===== src/rtl/subtrator_serial.sv =====
// Bit-serial two's-complement subtractor: Diff = A - B, LSB first, one bit per clock.
// Reports signed overflow on FLAG; start/busy/done handshake, one operation at a time.
module subtrator_serial #(
  parameter int WIDTH = 8
) (
  input  logic             clk,
  input  logic             rst_n,
  input  logic             start,
  input  logic [WIDTH-1:0] A,
  input  logic [WIDTH-1:0] B,
  output logic             busy,
  output logic             done,
  output logic [WIDTH-1:0] Diff,
  output logic             FLAG
);

  localparam int CW = (WIDTH > 1) ? $clog2(WIDTH) : 1;

  typedef enum logic [1:0] {IDLE, CALC, DONE} state_t;

  state_t           state, state_nxt;
  logic [WIDTH-1:0] a_sh, b_sh, res;
  logic [CW-1:0]    cnt;
  logic             borrow, a_msb, b_msb;
  logic             a_i, b_i, d, borrow_nxt, last;

  always_comb begin
    a_i        = a_sh[0];
    b_i        = b_sh[0];
    d          = a_i ^ b_i ^ borrow;
    borrow_nxt = (~a_i & b_i) | (~(a_i ^ b_i) & borrow);
    last       = (cnt == CW'(WIDTH - 1));
  end

  always_comb begin
    state_nxt = state;
    busy      = 1'b0;
    done      = 1'b0;
    case (state)
      IDLE: if (start) state_nxt = CALC;
      CALC: begin
        busy = 1'b1;
        if (last) state_nxt = DONE;
      end
      DONE: begin
        done      = 1'b1;
        state_nxt = IDLE;
      end
      default: state_nxt = IDLE;
    endcase
  end

  always_ff @(posedge clk or negedge rst_n) begin
    if (!rst_n) state <= IDLE;
    else        state <= state_nxt;
  end

  always_ff @(posedge clk or negedge rst_n) begin
    if (!rst_n) begin
      a_sh   <= '0;
      b_sh   <= '0;
      res    <= '0;
      cnt    <= '0;
      borrow <= 1'b0;
      a_msb  <= 1'b0;
      b_msb  <= 1'b0;
      Diff   <= '0;
      FLAG   <= 1'b0;
    end else begin
      case (state)
        IDLE: if (start) begin
          a_sh   <= A;
          b_sh   <= B;
          a_msb  <= A[WIDTH-1];
          b_msb  <= B[WIDTH-1];
          res    <= '0;
          cnt    <= '0;
          borrow <= 1'b0;
        end
        CALC: begin
          a_sh   <= a_sh >> 1;
          b_sh   <= b_sh >> 1;
          res    <= {d, res[WIDTH-1:1]};
          borrow <= borrow_nxt;
          cnt    <= cnt + CW'(1);
          // The bit computed on this edge is the result MSB, so it is folded in directly.
          if (last) begin
            Diff <= {d, res[WIDTH-1:1]};
            FLAG <= (a_msb != b_msb) && (d != a_msb);
          end
        end
        default: ;
      endcase
    end
  end

endmodule

===== config.mk =====
export PLATFORM = ihp-sg13g2
export DESIGN_NAME = subtrator_serial
export DESIGN_NICKNAME = d
export VERILOG_FILES = /design/src/rtl/subtrator_serial.sv
export SDC_FILE = /design/constraint.sdc
export NUM_CORES = 1
export LEC_CHECK = 0
export ABC_AREA = 1
export BUFFER_PORTS_ARGS = -buffer_cell sg13g2_buf_1
export CAP_MARGIN = 10
export CELL_PAD_IN_SITES_DETAIL_PLACEMENT = 0
export CELL_PAD_IN_SITES_GLOBAL_PLACEMENT = 1
export CORE_MARGIN = 18
export CORE_UTILIZATION = 40
export CTS_CLUSTER_SIZE = 4
export DETAILED_ROUTE_END_ITERATION = 8
export PLACE_DENSITY = 0.75
export SLEW_MARGIN = 30
export SYNTH_ARGS = -nofsm -noshare
export SYNTH_HDL_FRONTEND = slang
export SYNTH_SLANG_ARGS = --single-unit
export TNS_END_PERCENT = 5

===== constraint.sdc =====
create_clock -name clk -period 0.91 [get_ports clk]
set_clock_uncertainty 0.15 [all_clocks]
set_input_delay 0.0455 -clock clk [delete_from_list [all_inputs] [get_ports clk]]
set_output_delay 0.0455 -clock clk [all_outputs]
set_load 0.02 [all_outputs]

==> results.md, run 1 <==
- Final RePlAce weighted congestion: ~0.46
- Crit path to: Diff[4]
- Power per Cell Area: between 1500 and 2000 mW/mm2
- CORE AREA: 0.00768 mm2
- Unique masters post-synth: 18
- DRC: 0
- Critical path launch point: state[1]
- Maxcap violations: 0
- Wire per inst: 20.8 um
- Minimum clock period: 1.03 ns
- Layout Utilization: 54.8%
- Area grow syn2layout: 33.2%
- Starting Density: approximately two fifths
- Most frequent cells after synthesis: nand2_1 (43), dfrbpq_1 (40), o21ai_1 (33)
- Gr usage total: 5.64%
- Syn Area/Cell: 16.8 um2
- WHS: 0.0305 ns
- RSZ-0062 raised after global routing: true
- Iter 0 DRT Violations: 63
- Dpl ws: -0.0954 ns
- Yosys warnings: 1
- Flop and latch count out of synthesis: 40
- Worst Setup Slack, final: -0.124 ns
- CTS sink cnt: 40
- DP Area: around 0.0037 mm2
- Worst Path Class, Setup: flip-flop to flip-flop
- Worst rel slew slack: around nine tenths
- Via count: about 1500
- Slew @ Worst Pin: 0.213 ns
- Fmax: 967 MHz
- Setup-failing EPs final: 30
- Final instance area: 0.00421 mm2
- Static leakage: 0.237 uW
- Vias in the first global route: 1580
- CTS root buf: buf_4
- Well tap count: 0
- Worst r2r path cells: 7
- Top Ports: 30
- Final Hold Vio Count: 0
- Top-area cell type share of the netlist area: 62.0%
- Row Count: 23
- Startpoint types: flip-flop
- CP required: ~0.86 ns
- Worst vdd ir: approximately 26 mV
- Syn nets: 207
- H-tree depth: 3
- Critical R2R Launch: state[1]
- Register area share after synthesis: roughly three fifths
- R2R setup slack: -0.12 ns
- Half-perimeter wire length after placement: 4.30 mm
- Congestion Overflow GR: 0
- Critical path data arrival time: approximately 0.98 ns
- TritonCTS clock tree: built
- Max-fanout violation count: 0
- Die X: 125 um
- Status: complete, but fails checks
- Crit Reg-Reg Endpoint: Diff[4]
- WL final: 5.90 mm
- Port Buffers: 29
- Top cells by area, synth: dfrbpq_1 (62%), nand2_1 (9.9%), o21ai_1 (9.5%)
- Fillers: approximately 450
- Vias per std cell: 5.36
- Worst-path clk slew: about 0.04 ns
- CTS Buf Count: 9
- Largest net degree at the start of global routing: 9
- Syn Inst Count: 188
- Remaining antenna violation count: 0
- Max-slew violation count: 0
- First-pass GRT wire length: 9.76 mm
- Fin crit share: 114%
- Full die area: 0.0156 mm2
- Hold WC Path Type: input pin to async pin
- Pre-antenna DRT Iters: 4
- Most used DFF post-synth: dfrbpq_1
- Max FO, Critical Path: 8
- Worst skew pair latency: between 0.2 and 0.25 ns
- Crit end category: flip-flop
- Post-synth top area cell: dfrbpq_1
- Maximum buffer depth of the clock tree: 2
- Vert. Die Dim: between 100 and 150 um
- Final nets: 304
- Violated checks: setup timing
- Cell Area, Synth: between 0.003 and 0.004 mm2
- Initial antenna violation count: 0
- Area occupied by multi-input gates: 973 um2
- Share of cells above drive strength 1: 16.6%
- Ant diodes: 0
- FF/Latch Area: 0.00196 mm2
- Most common cell in the netlist: nand2_1
==> cells in the final DEF, fill, tap and decap left out, types with 3 or more instances in the layout <==
cell type       n
a21oi_1         3
a22oi_1        14
buf_1          57
buf_2           8
buf_4          17
buf_8           4
dfrbpq_1       38
dlygate4sd3_1  16
inv_1          27
inv_2           4
nand2_1        38
nand2_2         7
nand3_1         3
nor2_1          3
nor2_2          4
o21ai_1        33
==> report_power, final <==
part / switching [uW] / internal, uW / total (uW)
Clock: 382 / 362 / 744
Combinational: 1230 / 1010 / 2240
Sequential: 238 / 3510 / 3740
==> worst min-delay path by stage <==
| stage | startpoint | endpoint | slack, ns | cells past startpoint |
|---|---|---|---|---|
| 6_report | rst_n | a_sh[4] | 0.03 | 2 |
| 5_1_grt | rst_n | a_sh[4] | 0.04 | 2 |
| 4_1_cts | rst_n | a_sh[4] | 0.03 | 2 |
| 3_5_place_dp | B[7] | b_sh[7] | 0.08 | 3 |
| 3_3_place_gp | A[7] | a_sh[7] | 0.08 | 3 |
| 2_1_floorplan | rst_n | Diff[0] | -0.007 | 0 |
==> cell type report <==
| type | count | share of cell area, % |
|---|---|---|
| Sequential cell | 40 | 46.6 |
| Clock buffer | 9 | 3.10 |
| Multi-Input combinational cell | 109 | 23.1 |
| Timing Repair Buffer | 93 | 22.7 |
| Inverter | 32 | 4.44 |
==> stage by stage <==
| stage | TNS (ns) | total power [uW] | instances |
|---|---|---|---|
| after floorplan | -0.328 | 4920 | 188 |
| after global placement | -2.31 | 5770 | 254 |
| after detailed placement | -2.22 | 5810 | 254 |
| after CTS | -2.21 | 6670 | 281 |
| after global routing | -3.82 | 7150 | 283 |
| final | -1.78 | 6730 | 283 |
==> worst max-delay path: stages, from the launching register on <==
cell and delay, ns:
dfrbpq_1 0.18, inv_2 0.04, nand2_2 0.10, buf_2 0.11, nor2_2 0.13, inv_4 0.05
buf_8 0.08, o21ai_1 0.08
==> what timing repair did <==
action | 4_1_cts | 5_1_grt
pin swaps | 0 | 3
setup buffers | 3 | 2
hold buffers | 16 | 0
gates cloned | 0 | 0
hold endpoints to repair | 18 | 0
gates resized for setup | 6 | 13
setup endpoints to repair | 38 | 41
==> flip-flops by register name (all words and copies together) (netlist names) <==
| signal | cells |
|---|---|
| borrow | 1 |
| b_sh | 8 |
| state | 2 |
| a_msb | 1 |
| res | 7 |
| FLAG | 1 |
| cnt | 3 |
| a_sh | 8 |
| b_msb | 1 |
| Diff | 8 |
==> logic make-up after synthesis <==
group	after synthesis	synth area share, %
buf+inv	39	8.21
flops	40	62.0
mux	1	0.574
simple gates	57	13.7
compound gates	51	15.5
==> metal layers <==
| layer | vias to the layer above | wire [um] | track usage [%] |
|---|---|---|---|
| Metal1 | 835 | - | - |
| Metal5 | - | 0 | 0 |
| Metal2 | 669 | 3330 | 15.0 |
| Metal4 | 0 | 57 | 0 |
| Metal3 | 14 | 2510 | 8.40 |
Note: power is estimated with default switching activity, not from simulation.
==> inputs of run 2 (changes only) <==
Settings changed: CTS_CLUSTER_SIZE 4 to 5, SKIP_LAST_GASP set to 1.
==> run 2 against run 1 <==
The run still ends with setup timing unresolved. First-iteration DRC count increased by 16%. Final area decreased by 0.73%. Sequential cell count unchanged. Via count decreased by 1.8%. Worst setup slack improved by 0.012 ns. Cell count unchanged. Routed wire length decreased by 1.2%. Maximum frequency increased by 1.2%. Largest power group unchanged.
==> results.md, run 2 (same netlist as run 1, synthesis figures left out) <==
- First-pass GRT wire length: 9.76 mm
- WL final: 5.83 mm
- Minimum clock period: 1.02 ns
- Max-fanout violation count: 0
- Worst skew pair latency: 0.23 ns
- Full die area: approximately 0.016 mm2
- CORE AREA: 0.00768 mm2
- FF/Latch Area: 0.00196 mm2
- CTS sink cnt: 40
- Ant diodes: 0
- CP max stage delay: about 0.18 ns
- DRC: 0
- Critical-path top delay cell: dfrbpq_1
- Worst Setup Slack, final: -0.111 ns
- Most common cell after layout, fill and taps aside: buf_1
- CP required: 0.86 ns
- Final nets: 304
- Critical path data arrival time: 0.97 ns
- Initial antenna violation count: 0
- Hold WC Path Type: input pin to async pin
- R2R setup slack: -0.11 ns
- H-tree depth: 3
- TritonCTS clock tree: built
- Fillers: 450
- Crit end category: flip-flop
- Worst Path Class, Setup: flip-flop to flip-flop
- CTS Buf Count: 9
- Status: complete, but fails checks
- Starting Density: 41.2%
- Maxcap violations: 0
- Setup-failing EPs final: 30
- Die X: roughly 120 um
- Area occupied by multi-input gates: around 950 um2
- Dpl ws: -0.0954 ns
- Max-slew violation count: 0
- Half-perimeter wire length after placement: approximately 4.3 mm
- Max FO, Critical Path: 8
- Iter 0 DRT Violations: 73
- Final RePlAce weighted congestion: 0.455
- Remaining antenna violation count: 0
- Congestion Overflow GR: 0
- CTS root buf: buf_4
- Violated checks: setup timing
- Top Ports: 30
- Area grow syn2layout: 32.2%
- RSZ-0062 raised after global routing: true
- Final instance area: 0.00418 mm2
- Via count: 1490
- Startpoint types: flip-flop
- Fmax: 979 MHz
- Gr usage total: 5.64%
- Slew @ Worst Pin: roughly 0.22 ns
- Maximum buffer depth of the clock tree: 2
- Share of cells above drive strength 1: 13.4%
- Most frequent cells in the layout: buf_1 (58), nand2_1 (41), dfrbpq_1 (40)
- Vert. Die Dim: approximately 120 um
- Static leakage: 0.238 uW
- Largest net degree at the start of global routing: 9
- Pre-antenna DRT Iters: 4
- DP Area: ~0.0037 mm2
- Port Buffers: 29
- Vias per std cell: approximately 5.3
- Worst Path Buf+Inv: 4
- CP delay by family, top: buffers and inverters
- Well tap count: 0
- Worst-path clk slew: 0.04 ns
- Fin crit share: 112%
- Biggest regs: Diff: 8 flops, a_sh: 8 flops, b_sh: 8 flops
- Final Hold Vio Count: 0
- Wire per inst: just over 20 um
- Vias in the first global route: about 1600
- Row Count: 23
- Worst rel slew slack: 91.2%
- Power per Cell Area: 1590 mW/mm2
- Worst vdd ir: 15.4 mV
- Critical Path, Cell by Cell: inv_2, nand2_2, buf_2, nor2_2, inv_4, buf_8, o21ai_1
-- run 2: worst paths after layout --
check,startpoint,cells past startpoint,end
max reg2reg,state[1],7,Diff[3]
min reg2reg,res[2],2,res[1]
max,state[1],7,Diff[3]
min in group clk,start,5,state[0]
min,rst_n,2,a_sh[4]
max in group asynchronous,rst_n,3,Diff[3]
-- run 2: final cells by class --
type / instances / area share, %
Sequential cell: 40 / 46.9
Timing Repair Buffer: 93 / 22.7
Inverter: 32 / 4.43
Multi-Input combinational cell: 109 / 22.8
Clock buffer: 9 / 3.13
-- run 2: report_power, final --
group / switching (uW) / internal, uW
clock: 377 / 362
sequential: 233 / 3500
combinational: 1200 / 987
total: 1810 / 4850
-- run 2: routing by layer --
layer / GRT usage, % / wire length (um)
Metal2: 15.0 / 3300
Metal3: 8.40 / 2470
Metal4: 0 / 55
Metal5: 0 / 0
-- run 2: repair_timing --
item,CTS,global route
setup buffers,3,2
hold buffers,16,0
endpoints found under the hold margin,18,0
pin swaps,0,1
setup endpoints to repair,38,41
resized for setup,5,4
-- run 2: through the flow --
step           hold WS, ns  instances  total power (uW)  utilization [%]  setup TNS, ns
6_report            0.0322        283              6660             54.4          -1.51
5_1_grt             0.0364        283              7090             54.4          -4.01
4_1_cts             0.0301        281              6660             54.1          -2.21
3_5_place_dp        0.0778        254              5810             48.6          -2.22
3_3_place_gp        0.0805        254              5770             48.6          -2.31
2_1_floorplan     -0.00749        188              4920                -         -0.328
